`config.mk`:
```
export PLATFORM = ihp-sg13g2
export DESIGN_NAME = clock_time_controller
export DESIGN_NICKNAME = d
export VERILOG_FILES = /design/src/rtl/clock_time_controller.sv
export SDC_FILE = /design/constraint.sdc
export NUM_CORES = 1
export LEC_CHECK = 0
export BUFFER_PORTS_ARGS = -buffer_cell sg13g2_buf_2
export CAP_MARGIN = 20
export CORE_MARGIN = 18
export CORE_UTILIZATION = 50
export CTS_CLUSTER_DIAMETER = 150
export CTS_CLUSTER_SIZE = 5
export DETAILED_ROUTE_END_ITERATION = 10
export PLACE_DENSITY_LB_ADDON = 0.05
export SYNTH_ARGS = -nofsm -noshare
export SYNTH_HDL_FRONTEND = slang
export SYNTH_SLANG_ARGS = --single-unit
```
`constraint.sdc`:
```
create_clock -name clk -period 4.8 [get_ports clk]
set_input_delay 0.48 -clock clk [delete_from_list [all_inputs] [get_ports clk]]
set_output_delay 0.48 -clock clk [all_outputs]
set_load 0.01 [all_outputs]
```
`src/rtl/clock_time_controller.sv`:
```
// Clock timekeeping core: 1 Hz prescaler, hh:mm:ss counters, RUN/SET_HOUR/SET_MIN
// sequencer driven by debounced button pulses, and blink blanking for the set modes.
module clock_time_controller #(
    parameter int CLK_HZ    = 50_000_000,
    parameter int BLINK_DIV = 12_500_000
) (
    input  logic       clk,
    input  logic       reset,
    input  logic       btn_mode,
    input  logic       btn_inc,
    input  logic       btn_view,
    output logic [4:0] hour,
    output logic [5:0] min,
    output logic [5:0] sec,
    output logic       min_or_sec,
    output logic       blank_hour,
    output logic       blank_minsec,
    output logic [1:0] mode,
    output logic       tick_1hz
);

    localparam int PW = (CLK_HZ > 1) ? $clog2(CLK_HZ) : 1;
    localparam int BW = (BLINK_DIV > 1) ? $clog2(BLINK_DIV) : 1;
    localparam logic [PW-1:0] PRESC_MAX = PW'(CLK_HZ - 1);
    localparam logic [BW-1:0] BLINK_MAX = BW'(BLINK_DIV - 1);

    typedef enum logic [1:0] {
        RUN      = 2'b00,
        SET_HOUR = 2'b01,
        SET_MIN  = 2'b10
    } mode_t;

    mode_t         state, state_nxt;
    logic [PW-1:0] presc, presc_nxt;
    logic [BW-1:0] blink_cnt, blink_cnt_nxt;
    logic          phase, phase_nxt;
    logic [4:0]    hour_nxt;
    logic [5:0]    min_nxt, sec_nxt;
    logic          mos_nxt, blank_hour_nxt, blank_minsec_nxt, tick_nxt;

    // Hour field increment, wrapping 23 -> 0.
    function automatic logic [4:0] inc_hour(input logic [4:0] h);
        return (h == 5'd23) ? 5'd0 : h + 5'd1;
    endfunction

    // Minute/second field increment, wrapping 59 -> 0.
    function automatic logic [5:0] inc_sexa(input logic [5:0] v);
        return (v == 6'd59) ? 6'd0 : v + 6'd1;
    endfunction

    assign mode = state;

    // Next-state and next-output computation for the whole controller.
    always_comb begin
        state_nxt     = state;
        presc_nxt     = presc;
        blink_cnt_nxt = blink_cnt;
        phase_nxt     = phase;
        hour_nxt      = hour;
        min_nxt       = min;
        sec_nxt       = sec;
        mos_nxt       = min_or_sec;
        tick_nxt      = 1'b0;

        case (state)
            RUN: begin
                blink_cnt_nxt = '0;
                phase_nxt     = 1'b0;
                // The tick still carries through the time even if btn_mode
                // arrives in the same cycle; the mode change then clears sec.
                if (presc == PRESC_MAX) begin
                    presc_nxt = '0;
                    tick_nxt  = 1'b1;
                    sec_nxt   = inc_sexa(sec);
                    if (sec == 6'd59) begin
                        min_nxt = inc_sexa(min);
                        if (min == 6'd59) begin
                            hour_nxt = inc_hour(hour);
                        end
                    end
                end else begin
                    presc_nxt = presc + PW'(1);
                end

                if (btn_mode) begin
                    state_nxt = SET_HOUR;
                    sec_nxt   = 6'd0;
                    presc_nxt = '0;
                    mos_nxt   = 1'b0;
                    tick_nxt  = 1'b0;
                end else if (btn_view) begin
                    mos_nxt = ~min_or_sec;
                end
            end

            SET_HOUR, SET_MIN: begin
                presc_nxt = '0;
                sec_nxt   = 6'd0;
                mos_nxt   = 1'b0;

                if (blink_cnt == BLINK_MAX) begin
                    blink_cnt_nxt = '0;
                    phase_nxt     = ~phase;
                end else begin
                    blink_cnt_nxt = blink_cnt + BW'(1);
                end

                // btn_mode wins; a coincident btn_inc is dropped.
                if (btn_mode) begin
                    state_nxt     = (state == SET_HOUR) ? SET_MIN : RUN;
                    blink_cnt_nxt = '0;
                    phase_nxt     = 1'b0;
                end else if (btn_inc) begin
                    if (state == SET_HOUR) begin
                        hour_nxt = inc_hour(hour);
                    end else begin
                        min_nxt = inc_sexa(min);
                    end
                end
            end

            default: begin
                state_nxt     = RUN;
                presc_nxt     = '0;
                blink_cnt_nxt = '0;
                phase_nxt     = 1'b0;
                mos_nxt       = 1'b0;
            end
        endcase

        blank_hour_nxt   = (state_nxt == SET_HOUR) && phase_nxt;
        blank_minsec_nxt = (state_nxt == SET_MIN) && phase_nxt;
    end

    // State and output registers; reset returns everything to 00:00:00 in RUN.
    always_ff @(posedge clk or posedge reset) begin
        if (reset) begin
            state        <= RUN;
            presc        <= '0;
            blink_cnt    <= '0;
            phase        <= 1'b0;
            hour         <= 5'd0;
            min          <= 6'd0;
            sec          <= 6'd0;
            min_or_sec   <= 1'b0;
            blank_hour   <= 1'b0;
            blank_minsec <= 1'b0;
            tick_1hz     <= 1'b0;
        end else begin
            state        <= state_nxt;
            presc        <= presc_nxt;
            blink_cnt    <= blink_cnt_nxt;
            phase        <= phase_nxt;
            hour         <= hour_nxt;
            min          <= min_nxt;
            sec          <= sec_nxt;
            min_or_sec   <= mos_nxt;
            blank_hour   <= blank_hour_nxt;
            blank_minsec <= blank_minsec_nxt;
            tick_1hz     <= tick_nxt;
        end
    end

endmodule

```
# == Yosys cells after proc, flatten, opt, wreduce, memory -nomap -nowiden ==
# Index checks and enable logic that the tools add are counted.
# totals
register_bits,74
in_bits,5
out_inout_bits,23
elab_cells,82
# classes
add_sub_neg,5
eq_ne,18
mux,38
bitwise,2
reduce_logical,8
# ops
operator,n
26-bit 2-to-1 mux,3
24-bit 2-to-1 mux,3
6-bit 2-to-1 mux,9
5-bit 2-to-1 mux,7
"26-bit by 1-bit adder with 26-bit output, second input constant",1
"26-bit equality test, second input constant",1
"24-bit by 1-bit adder with 24-bit output, second input constant",1
"24-bit equality test, second input constant",1
6-bit case mux with 2 select lines,2
"2-bit != test, second input constant",7
"6-bit by 1-bit adder with 6-bit output, second input constant",2
"6-bit equality test, second input constant",2
5-bit case mux with 2 select lines,1
1-bit 2-to-1 mux,9
7-bit AND reduction,1
2-bit 2-to-1 mux,3
"3-bit != test, second input constant",2
6-bit AND reduction,1
"5-bit by 1-bit adder with 5-bit output, second input constant",1
"5-bit equality test, second input constant",1
"2-bit by 1-bit equality test with 1-bit output, second input constant",2
"2-bit equality test, second input constant",2
2-bit case mux with 2 select lines,1
1-bit logical AND,2
other kinds (5),6

# == Longest topological paths before layout ==
# Gate-level depths: netlist of the first run.
# logic_depth
depth_word,6
depth_mapped,7
ltp_nobuf,6

# == Worst setup path before layout of the first run ==
# No wires, ideal clock.
# synth_path
kind,flip-flop to flip-flop
startpoint,register presc[0]
endpoint,register hour[4]
setup_time_ns,0.122
t_arrival_ns,1.357
required_time_ns,4.678
path_slack_ns,3.321
path_stages_with_launch,7
n_path_buf,0
synth_period_minus_slack_ns,1.479
path_cell_list,dfrbpq_1 -> nand4_1 -> nor3_2 -> nand4_1 -> o21ai_1 -> and3_1 -> mux2_1
# synth_between
elab_chain_len,3
# synth_lines
element,line_no,rtl
"start, declared",34,"logic [PW-1:0] presc, presc_nxt;"
"start signal, assigned",151,presc <= presc_nxt;
26-bit equality test,71,if (presc == PRESC_MAX) begin
2-bit != test (no line),n/a,
7-bit AND reduction (no line),n/a,
"end signal, assigned",154,hour <= hour_nxt;
"end, declared",12,"output logic [4:0] hour,"
# No other way between the ends.
# A chain may end at the register's enable or synchronous reset.

# == Worst setup path after layout of the first run ==
# Same ends and word-level chain as after synthesis.

==> out/results.env, run 1 <==
RESULT_OF_THE_RUN='finished with violations'
VIOLATIONS='fanout limit'
P_SWITCHING_W=0.000322
IO_BUFFER_COUNT=27
DIE_AREA_UM2=22500
TIMING.FINAL.SETUP_VIOLATIONS=0
CRIT_PATH_MAX_INCR_DELAY_NS=0.31
ROUTE.FINAL.WIRE_LENGTH_UM=9530
CTS_TREE='built'
NUMBER_OF_PORTS_PLACED_ON_THE_DIE_BOUNDARY=28
PLACER_S_FINAL_ROUTABILITY_CONGESTION_ESTIMATE=0.491
POWER-PER-CELL-AREA_nW_PER_UM2=217
FINAL.SETUP.TNS_NS=0
NUMBER_OF_MAX_FANOUT_VIOLATIONS_IN_THE_FINAL_REPORT=1
CTSHOLDBUFFERS=0
MAPPEDNETLISTAREA_UM2=6500
YOSYS_WARNINGS=1
FINALCRITPERIODSHARE_PCT=36.7
PATH_COMMON_CELL='nand4_1'
SEQPWRFRAC_PCT=60.8
LEAKAGEPOWER_nW=360
DRV_CAP=0
CLKSINKCOUNT=74
AVGSYNTHCELLAREA_UM2=18.0
CTS.CLK_SLEW.WORST_PATHS_NS=0.03
DOMINANT_COMBINATIONAL_CELL_FAMILY_BY_AREA_AFTER_SYNTHESIS='simple AND/OR/NAND/NOR gates'
TIMING.CRITICAL_PATH.ARRIVAL_NS=1.97
TAPCELL.INSERTED=0
DRT-PASS1-ITER-COUNT=4
DOMINANTREGCELLSYNTH='dfrbpq_1'
TRACK_USAGE_PCT=6.24
NUMBER_OF_GLOBAL_ROUTE_VIAS_BEFORE_REPAIR=2730
MAXSLEWHEADROOM_PCT=80.9
FIN_MAX_SLEW_VIOS=0
COUNT_OF_STATE_ELEMENTS_AFTER_SYNTHESIS=74
MIN-DELAY-PATH-CLASS='reg -> reg'
CTS_HTREE_LEVELS=4
SYNTH_TOP_AREA_SHARE_PCT=55.8
POWER.SWITCHING_FRACTION_PCT=20.5
TIMING.CLOCK.SKEW_NS=0.00290
ANTENNA_CELLS=0
VIAS=2611
IRDROPWORSTVDD_mV=2.15
SYNTHCELLS=361
GRT_FIRST_PASS_WIRELENGTH_UM=16100
CP-START-KIND='flop'
SYNTH_AREA_LEADER_CELL='dfrbpq_1'
POSTCTSSETUPREPAIRBUFS=0
MAX_STAGE_DELAY_CELL_WORST_PATH='nand4_1'
R2R-START='presc[0]$_DFF_PP0_'
DR_DRC_COUNT=0
WORSTPATHREQUIRED_NS=5.01
POST-SYNTH-TOP-COUNT-CELL='dfrbpq_1'
CRIT_TYPE='reg -> reg'
SYNTHMUXAREASHARE_PCT=1.12
CRIT_PATH_END_KIND='flop'
YS_TOP_CELLS_BY_AREA='dfrbpq_1 56%, nor2_1 7.0%, xor2_1 6.9%'
GRT.OVERFLOW.TOTAL=0
RSZ0062_AT_GRT='false'
CLOCK_TREE.ROOT_CELL='buf_4'
TIMING_WORST_SLEW_PIN_VALUE_NS=0.478
FIN_NETS=422
CORE_AREA_UM2=12500
FINALHOLDWORSTSLACK_NS=0.296
SYNTHTOLAYOUTAREAGROWTH_PCT=11.4
DIE_OUTLINE_WIDTH_UM=150
HPWL_UM=6940
SHARE_OF_THE_SYNTHESIZED_NETLIST_AREA_TAKEN_BY_XOR_AND_XNOR_GATES_PCT=12.7
ROUTE.DETAILED.WL_PER_INST_UM=22.6
FLOORPLAN.INITIALDENSITY_PCT=52.1
P_CLK_SHARE_PCT=26.6
LAYOUT-DRIVE-GT1-SHARE_PCT=10.9
CRITICAL_PATH.CELL_CHAIN='nand4_1, nor3_2, nand4_1, o21ai_1, and3_1, mux2_1'
COMB_POWER_SHARE_PCT=12.6
CTS_BUFFER_DEPTH=2
STARTPOINT='presc[0]$_DFF_PP0_'
AREA_FRACTION_IN_AND_OR_NAND_AND_NOR_CELLS_AFTER_SYNTHESIS_PCT=24.4
CRITICAL_PATH.MAX_FANOUT=6
RESIZED_AFTER_CTS=0
DRT-INITIAL-DRC-COUNT=119
SYNTH_SEQ_AREA_SHARE_PCT=55.8
CTS-BUFFERS-INSERTED=17
FIN_CRIT_NS=1.76
PRE_CTS_SLACK_NS=3.01
STD_CELL_ROWS=29
MAXCLOCKFREQUENCY_MHz=568
ANT_NETS=0
VIASPERCELL=6.20
POWER_W=0.00157
INSERTION_DELAY_NS=0.33
HP-START='hour[0]$_DFFE_PP0P_'
LARGEST_NET_DEGREE_AT_THE_START_OF_GLOBAL_ROUTING=17
INTERNAL-POWER_W=0.00125
FP.DIEH_UM=150
SYNTH_COMMON_CELLS='74 x dfrbpq_1, 63 x nor2_1, 31 x xor2_1'
SYNTH_COMPOUND_GATE_AREA_SHARE_PCT=4.02
POSTSYNTHNETCOUNT=366
HOLD_VIOL=0
WORST_SLACK_NS=3.04
SYNTH.LIB_CELLS_USED.DISTINCT=26
GRT_ANTENNA_BEFORE_REPAIR=0
[metrics by stage]
stage	cell area (um2)	instances	utilization, %
finish	7240	421	58.1
global route	7240	421	58.1
CTS	7240	421	58.1
detailed placement	6810	398	54.6
global placement	6810	398	54.6
floorplan	6500	361	-
[sequential cells by signal, indices dropped and copies added, names as in the netlist]
signal	cells
mode	2
min	6
blink_cnt	24
blank_hour	1
sec	6
presc	26
hour	5
tick_1hz	1
phase	1
blank_minsec	1
min_or_sec	1
[kinds of logic after synthesis]
group	count (synthesis)
simple gates	178
flops	74
xor+xnor	57
compound gates	28
buf+inv	20
mux	4
[power by group through the flow]
stage / registers [W] / clock network (W) / logic [W]
final: 0.000956 / 0.000418 / 0.000199
after CTS: 0.000957 / 0.000427 / 0.000203
after detailed placement: 0.000966 / 0 / 0.000202
after global placement: 0.000963 / 0 / 0.000203
after floorplan: 0.000968 / 0 / 0.000121
after global routing: 0.000962 / 0.000453 / 0.000226
[worst paths after layout]
| path | endpoint | cells after the start | slack, ns |
|---|---|---|---|
| worst max-delay path | hour[4]$_DFFE_PP0P_ | 6 | 3.04 |
| worst min-delay path | hour[0]$_DFFE_PP0P_ | 1 | 0.30 |
| worst max register to register | hour[4]$_DFFE_PP0P_ | 6 | 3.04 |
| worst min register to register | hour[0]$_DFFE_PP0P_ | 1 | 0.30 |
| max in group asynchronous | blink_cnt[1]$_DFF_PP0_ | 6 | 3.44 |
| min in group asynchronous | presc[21]$_DFF_PP0_ | 2 | 0.44 |
[cell type report]
| class | count | area (um2) |
|---|---|---|
| sequential | 74 | 3630 |
| clock inverter | 6 | 32.7 |
| timing repair buffer | 47 | 390 |
| fill | 662 | 5230 |
| multi-input combinational | 267 | 2750 |
| clock buffer | 17 | 392 |
| inverter | 10 | 54.4 |
[worst max-delay path, delay by kind of cell (launching register included)]
family | cells | cell delay [ns]
simple gates | 4 | 0.98
compound gates | 1 | 0.27
flops | 1 | 0.23
mux | 1 | 0.16
[metal layers]
layer	routed length [um]	global-route usage, %	vias up
Metal5	0	0	-
Metal3	4300	10.1	27
Metal1	-	-	1393
Metal2	5080	15.4	1191
Metal4	152	0	0
[cells in the final DEF, fill, tap and decap left out]
master | Yosys | layout
a21o_1 | 1 | 1
a21oi_1 | 8 | 8
a22oi_1 | 2 | 2
and2_1 | 13 | 13
and3_1 | 2 | 2
and4_1 | 9 | 9
buf_1 | 9 | 20
buf_2 | 1 | 27
buf_4 | 0 | 1
buf_8 | 0 | 16
dfrbpq_1 | 74 | 74
inv_1 | 10 | 16
mux2_1 | 4 | 4
nand2_1 | 26 | 26
nand2b_1 | 6 | 6
nand3_1 | 18 | 18
nand3b_1 | 4 | 4
nand4_1 | 14 | 14
nor2_1 | 63 | 63
nor2b_1 | 6 | 6
nor3_1 | 5 | 5
nor3_2 | 1 | 1
nor4_1 | 8 | 8
nor4_2 | 1 | 1
o21ai_1 | 17 | 17
or2_1 | 2 | 2
xnor2_1 | 26 | 26
xor2_1 | 31 | 31
Note: power is estimated with default switching activity, not from simulation.
==> run 2: changes to the inputs <==
==> constraint.sdc (replaced) <==
create_clock -name clk -period 1.6 [get_ports clk]
set_input_delay 0.16 -clock clk [delete_from_list [all_inputs] [get_ports clk]]
set_output_delay 0.16 -clock clk [all_outputs]
set_load 0.01 [all_outputs]
==> run 2 against run 1 <==
Against the previous run: the flow still finishes with violations (fanout limit); cell count is 4.0% higher; combinational power grew to 3.2 times the previous value; sequential power increased to 3.0 times the previous value.
==> out/results.env, run 2 (synthesized netlist as in run 1, its figures left out) <==
CP-START-KIND='flop'
LAYOUT.CELLS.MOST_COMMON_LIST='74 x dfrbpq_1, 63 x nor2_1, 32 x buf_1'
LARGEST_NET_DEGREE_AT_THE_START_OF_GLOBAL_ROUTING=17
CTS_BUFFER_DEPTH=2
LARGEST_REGISTER='presc'
POWER_W=0.00474
GRT_FIRST_PASS_WIRELENGTH_UM=16400
FIN_MAX_SLEW_VIOS=0
CRIT_PATH_END='hour[4]$_DFFE_PP0P_'
TIMING.CRITICAL_PATH.ARRIVAL_NS=1.62
CRIT_TYPE='reg -> reg'
CRITICAL_PATH.CELL_CHAIN='nand4_1, nor3_1, nand3_1, o21ai_1, and3_1, mux2_1'
DRT-INITIAL-DRC-COUNT=89
WORSTPATHREQUIRED_NS=1.81
STARTPOINT='sec[3]$_DFFE_PP0P_'
FLOORPLAN.INITIALDENSITY_PCT=52.1
ROUTE.DETAILED.WL_PER_INST_UM=21.8
WORST-PATH-BUF-INV=0
METAL3ROUTEDLENGTH_UM=4240
FP.DIEH_UM=150
TIMING.CLOCK.SKEW_NS=0.00761
TOP_REGS='presc (26), blink_cnt (24)'
MIN-DELAY-PATH-CLASS='in -> reg'
RESULT_OF_THE_RUN='finished with violations'
DR_WL_METAL4_UM=74
DRT-PASS1-ITER-COUNT=4
CRITICAL_PATH.MAX_FANOUT=7
TIMING.FINAL.SETUP_VIOLATIONS=0
DIE_OUTLINE_WIDTH_UM=150
PLACER_S_FINAL_ROUTABILITY_CONGESTION_ESTIMATE=0.492
CLKSINKCOUNT=74
RSZ0062_AT_GRT='false'
IO_BUFFER_COUNT=27
CRIT_PATH_MAX_INCR_DELAY_NS=0.25
VIASPERCELL=6.03
CLOCK_TREE.ROOT_CELL='buf_4'
CTS-BUFFERS-INSERTED=17
TIMING_WORST_SLEW_PIN_VALUE_NS=0.319
LAYOUT_COMMONEST_CELL='dfrbpq_1'
VIOLATIONS='fanout limit'
CTS_TREE='built'
HOLD_VIOL=0
FIN_CRIT_NS=1.41
ANT_NETS=0
NUMBER_OF_MAX_FANOUT_VIOLATIONS_IN_THE_FINAL_REPORT=1
DR_DRC_COUNT=0
LAYOUT-DRIVE-GT1-SHARE_PCT=11.9
REG2REGPATHDEPTH=6
CRIT_PATH_END_KIND='flop'
NUMBER_OF_GLOBAL_ROUTE_VIAS_BEFORE_REPAIR=2805
FINAL.SETUP.TNS_NS=0
POWER-PER-CELL-AREA_nW_PER_UM2=641
TAPCELL.INSERTED=0
DIE_AREA_UM2=22500
LEAKAGEPOWER_nW=351
CRIT-REG2REG-CAPTURE='hour[4]$_DFFE_PP0P_'
R2R-START='sec[3]$_DFFE_PP0P_'
CRIT_CELLS=6
TRACK_USAGE_PCT=6.34
IRDROPWORSTVDD_mV=4.87
CTS.CLK_SLEW.WORST_PATHS_NS=0.03
MAX_STAGE_DELAY_CELL_WORST_PATH='dfrbpq_1'
WL_METAL2_UM=5230
LARGEST_REGISTER_FFS=26
HPWL_UM=7210
FIN_NETS=439
MAXCLOCKFREQUENCY_MHz=709
STD_CELL_ROWS=29
FINALHOLDWORSTSLACK_NS=0.0740
INSERTION_DELAY_NS=0.33
FINALCRITPERIODSHARE_PCT=88.2
GRT_ANTENNA_BEFORE_REPAIR=0
ANTENNA_CELLS=0
GRT.OVERFLOW.TOTAL=0
CTS_HTREE_LEVELS=4
DRV_CAP=0
SYNTHTOLAYOUTAREAGROWTH_PCT=13.8
VIAS=2643
MAXSLEWHEADROOM_PCT=87.3
NUMBER_OF_PORTS_PLACED_ON_THE_DIE_BOUNDARY=28
ROUTE.FINAL.WIRE_LENGTH_UM=9540
CORE_AREA_UM2=12500
WORST-R2R-SETUP-SLACK_NS=0.19
CRITPATHTOPFAMILY='simple AND/OR/NAND/NOR gates'
-- run 2: cell types whose count changed in the layout (fill, tap and decap cells not counted), sizes merged --
cell	change
dlygate4sd3	+1
buf	+16
-- run 2: metal layers --
layer	vias to the layer above	global-route usage [%]	part of all wire, %
Metal5	-	0	0
Metal4	0	0	0.78
Metal3	24	10.5	44
Metal2	1190	15.4	55
Metal1	1429	-	-
-- run 2: power by group --
group	switching [W]	internal, W
clock network	0.000480	0.000763
logic	0.000358	0.000270
registers	0.000120	0.00275
-- run 2: per-stage QoR --
step | setup WS, ns | std cells | instance area, um2 | utilization (%)
floorplan | 0.121 | 361 | 6500 | -
global placement | 0.154 | 413 | 6940 | 55.6
detailed placement | 0.130 | 413 | 6940 | 55.6
CTS | 0.106 | 437 | 7380 | 59.2
global route | 0.00658 | 438 | 7390 | 59.3
finish | 0.189 | 438 | 7390 | 59.3
-- run 2: cell type report --
type | count | area (um2)
clock buffers | 17 | 392
clock inverters | 6 | 32.7
fillers | 666 | 5080
inverters | 10 | 56.2
multi-input cells | 267 | 2750
flip-flops and latches | 74 | 3630
repair buffers | 64 | 535
-- run 2: worst min-delay path by stage --
stage | from | to | slack [ns] | depth (start not counted)
final | btn_mode | mode[1]$_DFF_PP0_ | 0.07 | 3
after floorplan | btn_mode | mode[1]$_DFF_PP0_ | 0.27 | 2
after detailed placement | hour[0]$_DFFE_PP0P_ | hour[0]$_DFFE_PP0P_ | 0.29 | 1
after global placement | hour[2]$_DFFE_PP0P_ | hour[2]$_DFFE_PP0P_ | 0.28 | 1
after CTS | btn_mode | mode[1]$_DFF_PP0_ | 0.06 | 3
after global routing | btn_mode | mode[0]$_DFF_PP0_ | 0.06 | 3
-- run 2: timing repair --
| item | in CTS | in global routing |
|---|---|---|
| hold endpoints to repair | 1 | 0 |
| gates resized for setup | 0 | 1 |
| setup endpoints to repair | 0 | 6 |
| hold buffers | 1 | 0 |
| setup buffers | 0 | 1 |
-- run 2: worst register-to-register path: stages (launching register included) --
cell,delay [ns]
dfrbpq_1,0.25
nand4_1,0.17
nor3_1,0.25
nand3_1,0.13
o21ai_1,0.15
and3_1,0.18
mux2_1,0.16
==> run 3: changes to the inputs <==
--- a/config.mk
+++ b/config.mk
@@ -12,6 +12,7 @@
 export CTS_CLUSTER_DIAMETER = 150
 export CTS_CLUSTER_SIZE = 5
 export DETAILED_ROUTE_END_ITERATION = 10
+export GPL_TIMING_DRIVEN = 0
 export PLACE_DENSITY_LB_ADDON = 0.05
 export SYNTH_ARGS = -nofsm -noshare
 export SYNTH_HDL_FRONTEND = slang
==> run 3 against run 2 <==
Against the previous run: the flow still finishes with violations (fanout limit); power is 0.92% higher; global-route usage rose by 0.24 points; non-clock buffer count is 12 higher; core utilization is 0.87 points higher; worst hold slack got worse by 0.016 ns; register-to-register slack worse by 0.11 ns; largest power group unchanged.
==> out/results.env, run 3 (synthesized netlist as in run 1, its figures left out) <==
LEAKAGEPOWER_nW=344
TIMING.CRITICAL_PATH.ARRIVAL_NS=1.73
CRIT_PATH_END_KIND='flop'
WORSTPATHREQUIRED_NS=1.81
CP-START-KIND='flop'
CORE_AREA_UM2=12500
WORST_SLACK_NS=0.0839
VIOLATIONS='fanout limit'
CLOCK_TREE.ROOT_CELL='buf_4'
VIAS=2743
DR_DRC_COUNT=0
HPWL_UM=7100
PLACER_S_FINAL_ROUTABILITY_CONGESTION_ESTIMATE=0.478
UTILIZATION_PCT=60.2
NUMBER_OF_MAX_FANOUT_VIOLATIONS_IN_THE_FINAL_REPORT=1
SEQPWRFRAC_PCT=59.9
ROUTE.DETAILED.WL_PER_INST_UM=22.5
VIASPERCELL=6.10
NUMBER_OF_GLOBAL_ROUTE_VIAS_BEFORE_REPAIR=2841
PRE_CTS_SLACK_NS=-0.295
METAL3ROUTEDLENGTH_UM=4450
CRIT_TYPE='reg -> reg'
RESULT_OF_THE_RUN='finished with violations'
POWER_W=0.00478
DR_WL_METAL4_UM=159
TAPCELL.INSERTED=0
FINALCRITPERIODSHARE_PCT=94.8
COMB_POWER_SHARE_PCT=13.8
FIN_CRIT_NS=1.52
REG2REGPATHDEPTH=8
DRT-PASS1-ITER-COUNT=4
WL_METAL2_UM=5540
LAYOUT.CELLS.MOST_COMMON_LIST='73 x dfrbpq_1, 63 x nor2_1, 43 x buf_1'
GRT.OVERFLOW.TOTAL=0
INTERNAL-POWER_W=0.00379
TRACK_USAGE_PCT=6.59
INSERTION_DELAY_NS=0.34
POWER.SWITCHING_FRACTION_PCT=20.7
LARGEST_REGISTER='presc'
IRDROPWORSTVDD_mV=8.20
ANT_NETS=0
MIN_DELAY_PATH_DEPTH=3
P_SWITCHING_W=0.000988
LAYOUT_COMMONEST_CELL='dfrbpq_1'
DRV_CAP=0
ANTENNA_CELLS=0
HOLD_VIOL=0
POWER-PER-CELL-AREA_nW_PER_UM2=637
GRT_ANTENNA_BEFORE_REPAIR=0
DIE_OUTLINE_WIDTH_UM=150
CRITICAL_PATH.MAX_FANOUT=5
LARGEST_NET_DEGREE_AT_THE_START_OF_GLOBAL_ROUTING=17
LARGEST_REGISTER_FFS=26
CLKSINKCOUNT=74
TIMING.FINAL.SETUP_VIOLATIONS=0
FLOORPLAN.INITIALDENSITY_PCT=52.1
CTS_TREE='built'
FINAL.SETUP.TNS_NS=0
FIN_MAX_SLEW_VIOS=0
MAXCLOCKFREQUENCY_MHz=660
FILLERS=657
CTS.CLK_SLEW.WORST_PATHS_NS=0.03
ROUTE.FINAL.WIRE_LENGTH_UM=10100
CTS-BUFFERS-INSERTED=17
TOP_REGS='presc (26), blink_cnt (24)'
SYNTHTOLAYOUTAREAGROWTH_PCT=15.4
IO_BUFFER_COUNT=27
DIE_AREA_UM2=22500
MAXSLEWHEADROOM_PCT=88.2
MIN-DELAY-PATH-CLASS='in -> reg'
FP.DIEH_UM=150
DRT-INITIAL-DRC-COUNT=139
LAYOUT-DRIVE-GT1-SHARE_PCT=12.7
CTS_BUFFER_DEPTH=2
FIN_NETS=451
TIMING.CLOCK.SKEW_NS=0.00546
CTS_HTREE_LEVELS=4
GRT_FIRST_PASS_WIRELENGTH_UM=16700
STD_CELL_ROWS=29
P_CLK_SHARE_PCT=26.3
NUMBER_OF_PORTS_PLACED_ON_THE_DIE_BOUNDARY=28
TIMING_WORST_SLEW_PIN_VALUE_NS=0.296
[run 3: changes by cell type in the layout (fill, tap and decap cells not counted)]
cell / before / now
and3_2: 0 / 1
dfrbpq_1: 74 / 73
nor3_1: 4 / 3
buf_1: 32 / 43
and3_1: 2 / 1
nor4_2: 1 / 2
buf_2: 30 / 31
nor3_2: 2 / 3
nor4_1: 8 / 7
dfrbpq_2: 0 / 1
[run 3: power by group through the flow]
stage	clock network [W]	registers, W	logic [W]
floorplan	0	0.00290	0.000362
global placement	0	0.00289	0.000588
detailed placement	0	0.00289	0.000649
CTS	0.00128	0.00286	0.000651
global route	0.00136	0.00288	0.000746
finish	0.00126	0.00286	0.000661
[run 3: layout make-up]
cell class                 instances  area, um2  share of cell area, %
sequential                        74       3630                   48.3
clock buffer                      17        392                   5.22
buffer                            10       74.4                  0.992
inverter                          10       56.2                  0.750
multi-input combinational        267       2770                   36.9
timing repair buffer              66        550                   7.33
clock inverter                     6       32.7                  0.435
[run 3: worst paths after layout]
kind                                          start                      end  slack, ns
worst min register to register  hour[0]$_DFFE_PP0P_      hour[0]$_DFFE_PP0P_       0.29
max in group asynchronous                     reset  blink_cnt[23]$_DFF_PP0_       0.84
min in group asynchronous                     reset       sec[3]$_DFFE_PP0P_       0.17
worst max register to register   presc[1]$_DFF_PP0_      hour[4]$_DFFE_PP0P_       0.08
worst max-delay path             presc[1]$_DFF_PP0_      hour[4]$_DFFE_PP0P_       0.08
worst min-delay path                       btn_mode        mode[1]$_DFF_PP0_       0.06
[run 3: routing by layer]
metal	vias up	GRT usage (%)	share of wire [%]
Metal1	1453	-	-
Metal2	1259	16.7	55
Metal3	31	10.4	44
Metal4	0	0	1.6
Metal5	-	0	0
[run 3: through the flow]
step           cells  cell area, um2  hold slack [ns]
3_5_place_dp     410            6910            0.278
2_1_floorplan    361            6500            0.269
3_3_place_gp     388            6750            0.277
4_1_cts          436            7370          0.00558
6_report         450            7500           0.0575
5_1_grt          450            7500           0.0415
[run 3: what timing repair did]
item	CTS	global route
hold buffers	0	1
hold endpoints to repair	0	1
endpoints found under the setup margin	15	20
setup buffers	3	13
gates cloned	0	0
resized for setup	1	6
pin swaps	2	5
[run 3: critical path, stage by stage (launching register included)]
cell and delay, ns:
dfrbpq_1 0.22, nand4_1 0.13, buf_4 0.12, nor3_2 0.15, nand4_1 0.13, buf_2 0.12, o21ai_1 0.15, and3_2 0.20
mux2_1 0.17
